### src/rtl/i2s_pkg.sv
// i2s_pkg: shared definitions for the I2S transmit and receive paths.
//   - default sample/slot geometry and bit-clock divider
//   - FSM state type
//   - frame bit-index helpers (bit counter width, wrap index, LRCLK window)
package i2s_pkg;

  localparam int SAMPLE_W_DEF = 16;
  localparam int SLOT_W_DEF   = 32;
  localparam int BCLK_DIV_DEF = 8;

  typedef enum logic {
    IDLE = 1'b0,
    RUN  = 1'b1
  } i2s_state_t;

  // Width of the frame bit counter b (0 .. 2*SLOT_W-1).
  function automatic int bidx_w(input int slot_w);
    return $clog2(2 * slot_w);
  endfunction

  // Last bit index of a frame; b wraps from here to 0.
  function automatic int frame_last(input int slot_w);
    return 2 * slot_w - 1;
  endfunction

  // LRCLK is high for b in [lr_lo, lr_hi]: one bit ahead of each channel
  // MSB, giving the standard one-BCLK I2S word-select lead.
  function automatic int lr_lo(input int slot_w);
    return slot_w - 1;
  endfunction

  function automatic int lr_hi(input int slot_w);
    return 2 * slot_w - 2;
  endfunction

endpackage

### src/rtl/i2s_clk_gen.sv
// i2s_clk_gen: bit-clock generator and frame bit counter for the I2S master.
//   clk, rst : system clock, async active-high reset
//   run      : divider runs while high; when low everything parks at reset
//   halt     : at the next frame wrap, park b at the last index instead of
//              starting a new frame
//   bclk     : registered bit clock (clk / (2*BCLK_DIV))
//   lrclk    : registered word select, decoded from the bit index
//   fall     : one-clk strobe in the cycle whose edge drives BCLK 1->0
//   wrap     : fall strobe that also moves b from the last index to 0
//   b_next   : bit index that b takes at this falling edge
module i2s_clk_gen
  import i2s_pkg::*;
#(
  parameter int SLOT_W   = SLOT_W_DEF,
  parameter int BCLK_DIV = BCLK_DIV_DEF,
  localparam int BW      = bidx_w(SLOT_W)
) (
  input  logic          clk,
  input  logic          rst,
  input  logic          run,
  input  logic          halt,
  output logic          bclk,
  output logic          lrclk,
  output logic          fall,
  output logic          wrap,
  output logic [BW-1:0] b_next
);

  localparam int DW = (BCLK_DIV > 1) ? $clog2(BCLK_DIV) : 1;
  localparam logic [DW-1:0] DIV_LAST = DW'(BCLK_DIV - 1);
  localparam logic [BW-1:0] B_LAST   = BW'(frame_last(SLOT_W));
  localparam logic [BW-1:0] LR_LO    = BW'(lr_lo(SLOT_W));
  localparam logic [BW-1:0] LR_HI    = BW'(lr_hi(SLOT_W));

  logic [DW-1:0] div;
  logic [BW-1:0] b;
  logic          tc;

  assign tc     = run && (div == DIV_LAST);
  assign fall   = tc && bclk;
  assign wrap   = fall && (b == B_LAST);
  assign b_next = (b == B_LAST) ? '0 : b + BW'(1);

  always_ff @(posedge clk or posedge rst) begin
    if (rst) begin
      div   <= '0;
      bclk  <= 1'b0;
      lrclk <= 1'b0;
      b     <= B_LAST;
    end else if (!run) begin
      // Parked at b = last so the first falling edge after restart is a
      // frame boundary and carries the left MSB.
      div   <= '0;
      bclk  <= 1'b0;
      lrclk <= 1'b0;
      b     <= B_LAST;
    end else if (tc) begin
      div  <= '0;
      bclk <= ~bclk;
      if (fall) begin
        if (wrap && halt) begin
          b     <= B_LAST;
          lrclk <= 1'b0;
        end else begin
          b     <= b_next;
          lrclk <= (b_next >= LR_LO) && (b_next <= LR_HI);
        end
      end
    end else begin
      div <= div + DW'(1);
    end
  end

endmodule

### src/rtl/i2s_transmitter.sv
// i2s_transmitter: I2S link master serialising stereo PCM to a DAC/codec.
//   clk, rst              : system clock, async active-high reset
//   en                    : run enable, acted on at frame boundaries
//   sample_l/sample_r     : sample pair (two's complement, MSB first)
//   sample_valid/ready    : handshake into a one-deep holding buffer
//   BCLK, LRCLK, DIN      : I2S link outputs (all registered)
//   underrun              : one-clk pulse when a frame starts with no pair
// The holding buffer decouples the producer from the frame registers; the
// frame being shifted is only replaced at a frame boundary.
module i2s_transmitter
  import i2s_pkg::*;
#(
  parameter int SAMPLE_W = SAMPLE_W_DEF,
  parameter int SLOT_W   = SLOT_W_DEF,
  parameter int BCLK_DIV = BCLK_DIV_DEF
) (
  input  logic                clk,
  input  logic                rst,
  input  logic                en,
  input  logic [SAMPLE_W-1:0] sample_l,
  input  logic [SAMPLE_W-1:0] sample_r,
  input  logic                sample_valid,
  output logic                sample_ready,
  output logic                BCLK,
  output logic                LRCLK,
  output logic                DIN,
  output logic                underrun
);

  localparam int BW  = bidx_w(SLOT_W);
  localparam int SIW = (SAMPLE_W > 1) ? $clog2(SAMPLE_W) : 1;
  localparam logic [BW-1:0] SLOT_B   = BW'(SLOT_W);
  localparam logic [BW-1:0] SAMP_B   = BW'(SAMPLE_W);
  localparam logic [BW-1:0] SAMP_MSB = BW'(SAMPLE_W - 1);

  // Pair layout: [0] = left, [1] = right.
  typedef logic [1:0][SAMPLE_W-1:0] pair_t;

  i2s_state_t    state;
  logic          hold_full;
  pair_t         hold_q;
  pair_t         frame_q;
  logic          accept;
  logic          run;
  logic          fall;
  logic          wrap;
  logic [BW-1:0] b_next;

  assign accept = sample_valid && sample_ready;
  assign run    = (state == RUN);

  // Serial bit for frame position bi: channel MSB first, then zero padding
  // to the end of the slot.
  function automatic logic din_bit(input logic [BW-1:0] bi, input pair_t pr);
    logic          rs;
    logic [BW-1:0] off;
    rs  = (bi >= SLOT_B);
    off = rs ? bi - SLOT_B : bi;
    if (off < SAMP_B) din_bit = pr[rs][SIW'(SAMP_MSB - off)];
    else              din_bit = 1'b0;
  endfunction

  i2s_clk_gen #(
    .SLOT_W   (SLOT_W),
    .BCLK_DIV (BCLK_DIV)
  ) u_clk_gen (
    .clk    (clk),
    .rst    (rst),
    .run    (run),
    .halt   (!en),
    .bclk   (BCLK),
    .lrclk  (LRCLK),
    .fall   (fall),
    .wrap   (wrap),
    .b_next (b_next)
  );

  always_ff @(posedge clk or posedge rst) begin
    if (rst) begin
      state        <= IDLE;
      hold_full    <= 1'b0;
      sample_ready <= 1'b1;
      hold_q       <= '0;
      frame_q      <= '0;
      DIN          <= 1'b0;
      underrun     <= 1'b0;
    end else begin
      underrun <= 1'b0;

      // Accept needs an empty buffer and a load needs a full one, so the
      // two never collide on hold_full.
      if (accept) begin
        hold_q       <= {sample_r, sample_l};
        hold_full    <= 1'b1;
        sample_ready <= 1'b0;
      end

      case (state)
        IDLE: begin
          DIN <= 1'b0;
          if (en && hold_full) state <= RUN;
        end
        RUN: begin
          if (fall) begin
            if (wrap) begin
              if (!en) begin
                // Stop cleanly at the boundary; a pending pair stays put.
                state <= IDLE;
                DIN   <= 1'b0;
              end else if (hold_full) begin
                frame_q      <= hold_q;
                hold_full    <= 1'b0;
                sample_ready <= 1'b1;
                DIN          <= din_bit(b_next, hold_q);
              end else begin
                frame_q  <= '0;
                underrun <= 1'b1;
                DIN      <= 1'b0;
              end
            end else begin
              DIN <= din_bit(b_next, frame_q);
            end
          end
        end
        default: state <= IDLE;
      endcase
    end
  end

endmodule

### config.mk
export PLATFORM = asap7
export DESIGN_NAME = i2s_transmitter
export DESIGN_NICKNAME = d
export VERILOG_FILES = /design/src/rtl/i2s_pkg.sv /design/src/rtl/i2s_clk_gen.sv /design/src/rtl/i2s_transmitter.sv
export SDC_FILE = /design/constraint.sdc
export NUM_CORES = 1
export LEC_CHECK = 0
export ABC_AREA = 1
export BUFFER_PORTS_ARGS = -buffer_cell BUFx4_ASAP7_75t_R
export CAP_MARGIN = 20
export CORE_MARGIN = 1
export CORE_UTILIZATION = 65
export CORNER = TC
export DETAILED_ROUTE_END_ITERATION = 6
export GPL_TIMING_DRIVEN = 0
export PLACE_DENSITY_LB_ADDON = 0.05
export SLEW_MARGIN = 0
export SYNTH_ARGS = -nofsm -noshare
export SYNTH_HDL_FRONTEND = slang
export SYNTH_HIERARCHICAL = 1
export SYNTH_MINIMUM_KEEP_SIZE = 0
export SYNTH_SLANG_ARGS = --single-unit
### constraint.sdc
# times in ps, capacitances in fF
create_clock -name clk -period 920 [get_ports clk]
set_input_delay 184 -clock clk [delete_from_list [all_inputs] [get_ports clk]]
set_output_delay 184 -clock clk [all_outputs]
set_load 5 [all_outputs]
Yosys cells after proc, flatten, opt, wreduce, memory -nomap -nowiden

Cells that the tools add are included.

Add/sub/neg operators: 4
Magnitude comparators: 6
Eq/ne operators: 4
Muxes and demuxes: 52
Bitwise operators: 2
Reduce and logical (&&, ||, !) cells: 10

Operator list:

| cell                | number |
|---|---|
| $mux 16             | 4 |
| $mux 6              | 6 |
| $mux 1              | 35 |
| $mux 32             | 1 |
| $bmux 1 s4          | 2 |
| $logic_and 1x1->1   | 7 |
| $add 6x1->6 const B | 1 |
| $eq 6x6->1 const B  | 1 |
| $ge 6x5->1 const B  | 1 |
| $ge 6x6->1 const B  | 1 |
| $le 6x6->1 const B  | 1 |
| $lt 6x5->1 const B  | 1 |
| $mux 3              | 2 |
| $sub 6x6->6 const B | 1 |
| $lt 4x5->1 const B  | 1 |
| $ne 2x1->1 const B  | 2 |
| $pmux 1 s2          | 2 |
| $reduce_and 4->1    | 1 |
| $sub 4x4->4 const A | 1 |
| $add 3x1->3 const B | 1 |
| $eq 3x3->1 const B  | 1 |
| $lt 1x2->1 const B  | 1 |
| $not 1->1           | 2 |
| $reduce_and 2->1    | 1 |
| $logic_not 1->1     | 1 |

Flip-flop bits (word level): 80
Word-level logic and storage cells: 91

Logic depth before layout (Yosys ltp)

Gate-level depths: netlist (run 1).

Depth in word-level cells: 13
Depth in mapped cells: 13
Depth with buffers taken out: 12

By module

Netlist (run 1), hierarchy kept.

By module, submodules not included:

| module          | times used | cells each | area an instance (um^2) | sequential area each (um^2) |
|---|---|---|---|---|
| i2s_transmitter | 1          | 358        | 53.582                  | 26.157 |
| i2s_clk_gen     | 1          | 74         | 10.512                  | 4.170 |

Worst setup path before layout (run 1)

No wires, ideal clock.

Path type: reg-to-reg
Start: register u_clk_gen.b[0]
End: register DIN
Library setup time: 22.5 ps
Arrival time: 332.8 ps
Path slack: 564.7 ps
Stages on the path, launching flop included: 13
Path buffers: 2
Period minus slack after synthesis: 355.3 ps
Cell sequence: DFFASRHQNx1 -> NOR2x2 -> NAND2x1 -> OAI21x1 -> AND2x2 -> BUFx6f -> BUFx4f -> OA21x2 -> NOR2x1 -> NOR2x1 -> OAI21x1 -> AOI21x1 -> AOI21x1

Longest elaborated chain between the ends: 13

RTL lines:

| item                                             | RTL line                                     | RTL |
|---|---|---|
| from (decl)                                      | i2s_clk_gen.sv:36                            | `logic [BW-1:0] b;` |
| from (signal assigned)                           | i2s_clk_gen.sv:65                            | `b <= b_next;` |
| $add 6x1->6 / $eq 6x6->1 (equally long branches) | i2s_clk_gen.sv:42                            | `assign b_next = (b == B_LAST) ? '0 : b + BW'(1);` |
| $mux 6 (*)                                       | i2s_clk_gen.sv:42                            |  |
| named net b_next[5]                              | i2s_transmitter.sv:47                        | `logic [BW-1:0] b_next;` |
| $ge 6x6->1                                       | i2s_transmitter.sv:57                        | `rs = (bi >= SLOT_B);` |
| $mux 6 / $mux 16 (equally long branches)         | i2s_transmitter.sv:58, i2s_transmitter.sv:59 |  |
| $sub 4x4->4 / $mux 16 (equally long branches)    | i2s_transmitter.sv:59                        | `if (off < SAMP_B) din_bit = pr[rs][SIW'(SAMP_MSB - off)];` |
| $bmux 1 s4                                       | i2s_transmitter.sv:59                        |  |
| $mux 1 (not written as such)                     | i2s_transmitter.sv:59                        |  |
| $mux 1                                           | i2s_transmitter.sv:59                        |  |
| $mux 1                                           | i2s_transmitter.sv:110                       | `end else if (hold_full) begin` |
| $mux 1                                           | i2s_transmitter.sv:106                       | `if (!en) begin` |
| $mux 1 (*)                                       | i2s_transmitter.sv:105                       | `if (wrap) begin` |
| $mux 1 (*)                                       | i2s_transmitter.sv:104                       | `if (fall) begin` |
| $pmux 1 s2 (*)                                   | i2s_transmitter.sv:98                        | `case (state)` |
| to (signal assigned)                             | i2s_transmitter.sv:114                       | `DIN <= din_bit(b_next, hold_q);` |
| to (signal assigned)                             | i2s_transmitter.sv:121                       | `DIN <= din_bit(b_next, frame_q);` |
| to (decl)                                        | i2s_transmitter.sv:26                        | `output logic DIN,` |

The timed path passes the listed nets; every way through them passes the cells marked *. The select of a mux whose other input is x is not followed.
A chain may end at the register's enable or synchronous reset.

Final worst setup path (run 1)

Ends and elaborated chain as after synthesis.

==> results.sh, run 1 <==
export IMPL_outcome="finished, final reports clean"
export IMPL_grt_usage=0.110
export IMPL_cts_htree_levels=3
export IMPL_fin_crit_sh=0.428
export IMPL_overflow=0
export IMPL_rrSetupSlack_ps=526
export IMPL_yosysMostFrequentCell="DFFASRHQNx1"
export IMPL_yosysUniqueCellTypes=31
export IMPL_grt_pass1_wl_um=1960
export IMPL_worst_pin_slew_ps=113
export IMPL_grt_max_degree=34
export IMPL_layout_nets=599
export IMPL_fin_setup_tns_ps=0
export IMPL_std_cell_rows=36
export IMPL_start_kind="flop"
export IMPL_stdcell_count=639
export IMPL_synth_warning_count=33
export IMPL_reg2reg_to="DIN"
export IMPL_root_buffer="BUFx2"
export IMPL_ctsHoldBuffers=0
export IMPL_die_w_um=11.9
export IMPL_routed_wl_um=1180
export IMPL_max_stage_delay_ps=95
export IMPL_synth_area_um2=64.1
export IMPL_dieArea_um2=142
export IMPL_cellPowerDensity_nw_per_um2=5850
export IMPL_skew_ps=7.75
export IMPL_ioPinCount=41
export IMPL_crit_slowest_cell="DFFASRHQNx1"
export IMPL_synthTopCellsByArea="DFFASRHQNx1 (47%), AO21x1 (7.8%), AOI21x1 (7.3%)"
export IMPL_max_slew_margin_rel=0.646
export IMPL_min_from="frame_q[22]"
export IMPL_setup_violations=0
export IMPL_finalCriticalPeriod_ps=394
export IMPL_hold_violations=0
export IMPL_dr_total_vias=4264
export IMPL_diodes=0
export IMPL_irDropWorstVdd_mv=3.44
export IMPL_dp_cells=624
export IMPL_place_hpwl_um=918
export IMPL_coreArea_um2=96.1
export IMPL_leakagePower_nw=48.8
export IMPL_r2r_start="u_clk_gen/b[0]"
export IMPL_synth_ff_type="DFFASRHQNx1"
export IMPL_crit_start="u_clk_gen/b[0]"
export IMPL_crit_buf_inv=2
export IMPL_avgSynthCellArea_um2=0.148
export IMPL_ys_ff_latch=80
export IMPL_cts_resized=0
export IMPL_critical_path_class="flop to flop"
export IMPL_wl_per_cell_um=1.85
export IMPL_cts_sinks=80
export IMPL_finish_utilization=0.787
export IMPL_clk_pin_slew_ps=42
export IMPL_whs_endpoint="frame_q[22]"
export IMPL_worstRegToRegCells=13
export IMPL_synthAdderAreaFrac=0
export IMPL_yosys_area_share_simple=0.144
export IMPL_synthArstFlopShare=1.00
export IMPL_clockBufferDepth=2
export IMPL_clk_latency_ps=68
export IMPL_cts_setup_buffers=0
export IMPL_antenna_left=0
export IMPL_max_cap_viol_count=0
export IMPL_routabilityCongestion=0.575
export IMPL_rsz0062_at_grt="no"
export IMPL_crit_arrival_ps=442
export IMPL_totalPowerFinal_uw=442
export IMPL_drc=0
export IMPL_first_iter_violations=101
export IMPL_required_ps=968
export IMPL_cts_buffers=9
export IMPL_synthTopCellsByCount="DFFASRHQNx1 (80), AO21x1 (57), INVx1 (53), NOR2x1 (53), AOI21x1 (40)"
export IMPL_crit_fanout=10
export IMPL_grt_pass1_vias=4140
export IMPL_ys_seq_area_frac=0.473
export IMPL_wl_m4_um=113
export IMPL_hold_path_class="flop to flop"
export IMPL_synth_compound_area_share=0.284
export IMPL_yosysTopAreaCell="DFFASRHQNx1"
export IMPL_io_buffer_count=40
export IMPL_area_growth_pct=18.0
export IMPL_drive_gt1_frac=0.220
export IMPL_synth_xor_area_frac=0.0100
export IMPL_final_max_slew_violation_count=0
export IMPL_drtPass1Iterations=4
export IMPL_hold_path_cell_count=1
export IMPL_yosysTopAreaCellShare=0.473
export IMPL_end_kind="flop"
export IMPL_synth_comb_area_leader="compound AO/OA/AOI/OAI gates"
export IMPL_crit_family="simple AND/OR/NAND/NOR gates"
export IMPL_synthCells=432
export IMPL_cts_tree="done"
export IMPL_avgViaCountPerCell=6.67
export IMPL_max_freq_mhz=2540
export IMPL_wl_m2_um=429
export IMPL_crit_chain="NOR2x2 > NAND2x1 > OAI21x1 > AND2x2 > BUFx6f > BUFx6f > NOR2x1 > OAI22x1 > NAND2x1 > AOI21x1 > AOI21x1 > NAND2x1 > AOI21x1"
export IMPL_dr_wl_m3_um=605
export IMPL_chipHeight_um=11.9
export IMPL_start_util=0.667
state kept, by name, summed over array words and instances, names as in the netlist:
name	cells
DIN	1
frame_q	32
hold_full	1
hold_q	32
run	1
sample_ready	1
u_clk_gen/b	6
u_clk_gen/bclk	1
u_clk_gen/div	3
u_clk_gen/lrclk	1
underrun	1
metal layers:
layer,GRT usage,share of wire,vias up
M1,-,-,1597
M2,0.258,0.36,2368
M3,0.228,0.51,263
M4,0.0282,0.096,36
M5,0.0256,0.029,0
M6,0,0,0
M7,0,0,-
cell type report:
cell class	count	area, um^2
tie	80	3.50
fill	488	20.4
sequential	80	30.3
timing repair buffer	42	4.72
tap	72	2.10
clock inverter	4	0.365
inverter	62	3.00
multi-input combinational	264	28.1
clock buffer	11	0.904
buffer	24	2.60
power breakdown:
group          internal (mW)  switching (mW)  total, mW
Sequential             0.109          0.0207      0.130
Combinational          0.106           0.153      0.259
Clock                 0.0169          0.0364     0.0533
Total                  0.232           0.210      0.442
per-stage QoR:
stage               hold WS (ps)  setup slack [ps]  area, um^2
floorplan                   55.5               472        67.5
global placement            57.8               381        73.7
detailed placement          58.2               532        74.3
CTS                         56.2               529        75.6
global route                57.6               509        75.6
finish                      56.3               526        75.6
layout by cell type, fill, tap and decap left out, types with 9 or more instances in the layout:
| cell | instances |
|---|---|
| AND2x2 | 9 |
| AO21x1 | 57 |
| AO22x1 | 11 |
| AOI21x1 | 40 |
| BUFx2 | 22 |
| BUFx4 | 40 |
| DFFASRHQNx1 | 80 |
| INVx1 | 52 |
| NAND2x1 | 16 |
| NOR2x1 | 53 |
| OAI21x1 | 24 |
| OAI22x1 | 24 |
| TIEHIx1 | 80 |
cell families (layout without fill, tap and decap cells):
kind of cell / after synthesis / after routing
AO/OA/AOI/OAI: 164 / 164
XOR/XNOR: 4 / 4
buffers and inverters: 86 / 143
flip-flops: 80 / 80
other: 2 / 80
AND/OR/NAND/NOR: 96 / 96
worst max-delay path by stage:
stage	endpoint	slack, ps	cells past startpoint
floorplan	sample_ready	472	1
global placement	sample_ready	381	2
detailed placement	DIN	532	13
CTS	DIN	529	13
global route	DIN	509	13
finish	DIN	526	13
(Power assumes the default switching activity.)
==> run 2, diff against run 1 <==
- CORE_UTILIZATION: 65 -> 54
- clock period: 920 -> 320 ps (I/O delays scaled with it)
==> results.sh, run 2 (synthesis results as in run 1) <==
export IMPL_outcome="finished with violations"
export IMPL_violations="negative setup slack"
export IMPL_irDropWorstVdd_mv=10.8
export IMPL_mostFrequentLayoutCells="DFFASRHQNx1 (80), TIEHIx1 (80), AO21x1 (57)"
export IMPL_area_growth_pct=25.1
export IMPL_layout_nets=628
export IMPL_clk_latency_ps=64
export IMPL_clk_pin_slew_ps=23
export IMPL_ctsHoldBuffers=0
export IMPL_grt_pass1_wl_um=2050
export IMPL_grt_usage=0.100
export IMPL_use_m2=0.243
export IMPL_diodes=0
export IMPL_final_setup_worst_slack_ps=-6.46
export IMPL_m4_usage=0.0233
export IMPL_routabilityCongestion=0.562
export IMPL_crit_arrival_ps=373
export IMPL_rrSetupSlack_ps=-6
export IMPL_required_ps=367
export IMPL_chipHeight_um=12.9
export IMPL_skew_ps=3.69
export IMPL_cts_sinks=80
export IMPL_hold_path_class="primary input to async pin"
export IMPL_stdcell_count=677
export IMPL_final_max_slew_violation_count=0
export IMPL_dp_cells=630
export IMPL_start_kind="flop"
export IMPL_io_buffer_count=40
export IMPL_max_cap_viol_count=0
export IMPL_first_iter_violations=72
export IMPL_end_kind="flop"
export IMPL_fin_setup_tns_ps=-6.46
export IMPL_worst_pin_slew_ps=114
export IMPL_grt_busiest_layer="M2"
export IMPL_std_cell_rows=40
export IMPL_cts_htree_levels=3
export IMPL_coreArea_um2=117
export IMPL_reg_largest_list="frame_q x32, hold_q x32, u_clk_gen/b x6"
export IMPL_cellPowerDensity_nw_per_um2=17700
export IMPL_dr_total_vias=4355
export IMPL_antenna_left=0
export IMPL_m3_usage=0.192
export IMPL_start_util=0.547
export IMPL_cts_tree="done"
export IMPL_regArea_um2=30.3
export IMPL_fin_crit_sh=1.02
export IMPL_root_buffer="BUFx4"
export IMPL_drtPass1Iterations=3
export IMPL_die_w_um=12.9
export IMPL_routed_wl_um=1290
export IMPL_clockBufferDepth=2
export IMPL_crit_fanout=11
export IMPL_grt_max_degree=70
export IMPL_max_slew_margin_rel=0.643
export IMPL_drc=0
export IMPL_avgViaCountPerCell=6.43
export IMPL_grt_pass1_vias=4104
export IMPL_hold_violations=0
export IMPL_setup_violations=1
export IMPL_cts_buffers=9
export IMPL_place_hpwl_um=909
export IMPL_dieArea_um2=166
export IMPL_n_fill_cell=676
export IMPL_leakagePower_nw=56.8
export IMPL_overflow=0
export IMPL_finalCriticalPeriod_ps=326
export IMPL_drive_gt1_frac=0.265
export IMPL_ioPinCount=41
export IMPL_wl_per_cell_um=1.90
export IMPL_max_freq_mhz=3060
export IMPL_rsz0062_at_grt="yes"
export IMPL_multi_input_area_um2=28.4
export IMPL_critical_path_class="flop to flop"
-- run 2: layout make-up --
type,instances,area share
tie,80,0.0436
multi-input combinational,264,0.354
tap,80,0.0291
inverter,62,0.0382
timing repair buffer,71,0.0931
buffer,24,0.0429
clock inverter,2,0.00182
clock buffer,14,0.0189
sequential,80,0.378
-- run 2: timing repair --
item                                    CTS  global route
endpoints found under the setup margin   32            31
pin swaps                                 6            10
setup buffers                            15            12
gates resized for setup                   7             9
cloned                                    2             0
-- run 2: power breakdown --
part           switching (mW)  leakage, nW  internal, mW  total (mW)
clock network           0.100         1.98        0.0856       0.186
logic                   0.479         40.5         0.390       0.868
registers              0.0515         14.3         0.316       0.367
-- run 2: final timing paths --
path / from / to / cells after the start
worst max-delay path: u_clk_gen/b[2] / DIN / 13
worst min-delay path: rst / frame_q[17] / 2
worst max register to register: u_clk_gen/b[2] / DIN / 13
worst min register to register: frame_q[13] / frame_q[13] / 1
max in group asynchronous: rst / frame_q[25] / 4
min in group clk: sample_l[6] / hold_q[6] / 2
-- run 2: metrics by stage --
step                      power, mW  hold slack, ps  instance area, um^2  worst slack [ps]  utilization
after floorplan                1.06            55.3                 68.2             -22.7            -
after global placement         1.15            57.7                 74.6             -55.5        0.636
after detailed placement       1.16            57.6                 74.6             -57.9        0.636
after CTS                      1.39            21.9                 78.0             -4.29        0.665
after global routing           1.47            15.0                 80.2             -20.1        0.684
final                          1.42            17.9                 80.2             -6.46        0.684
-- run 2: routing by layer --
metal / share of wire / vias to the layer above / wire length, um
M7: 0 / - / 0
M2: 0.39 / 2427 / 507
M4: 0.081 / 38 / 104
M1: - / 1656 / -
M3: 0.49 / 234 / 634
M6: 0 / 0 / 0
M5: 0.033 / 0 / 43
-- run 2: worst max-delay path: stages, from the launching register on --
cell and delay [ps]:
DFFASRHQNx1 70, NOR2x2 26, NAND2x2 19, OAI21x1 15
AND2x4 28, BUFx12f 24, OR2x2 26, AOI21x1 13
OAI21x1 14, NAND2x1 16, NAND2x1 13, AOI21x1 14
AOI21x1 11, AOI21x1 13
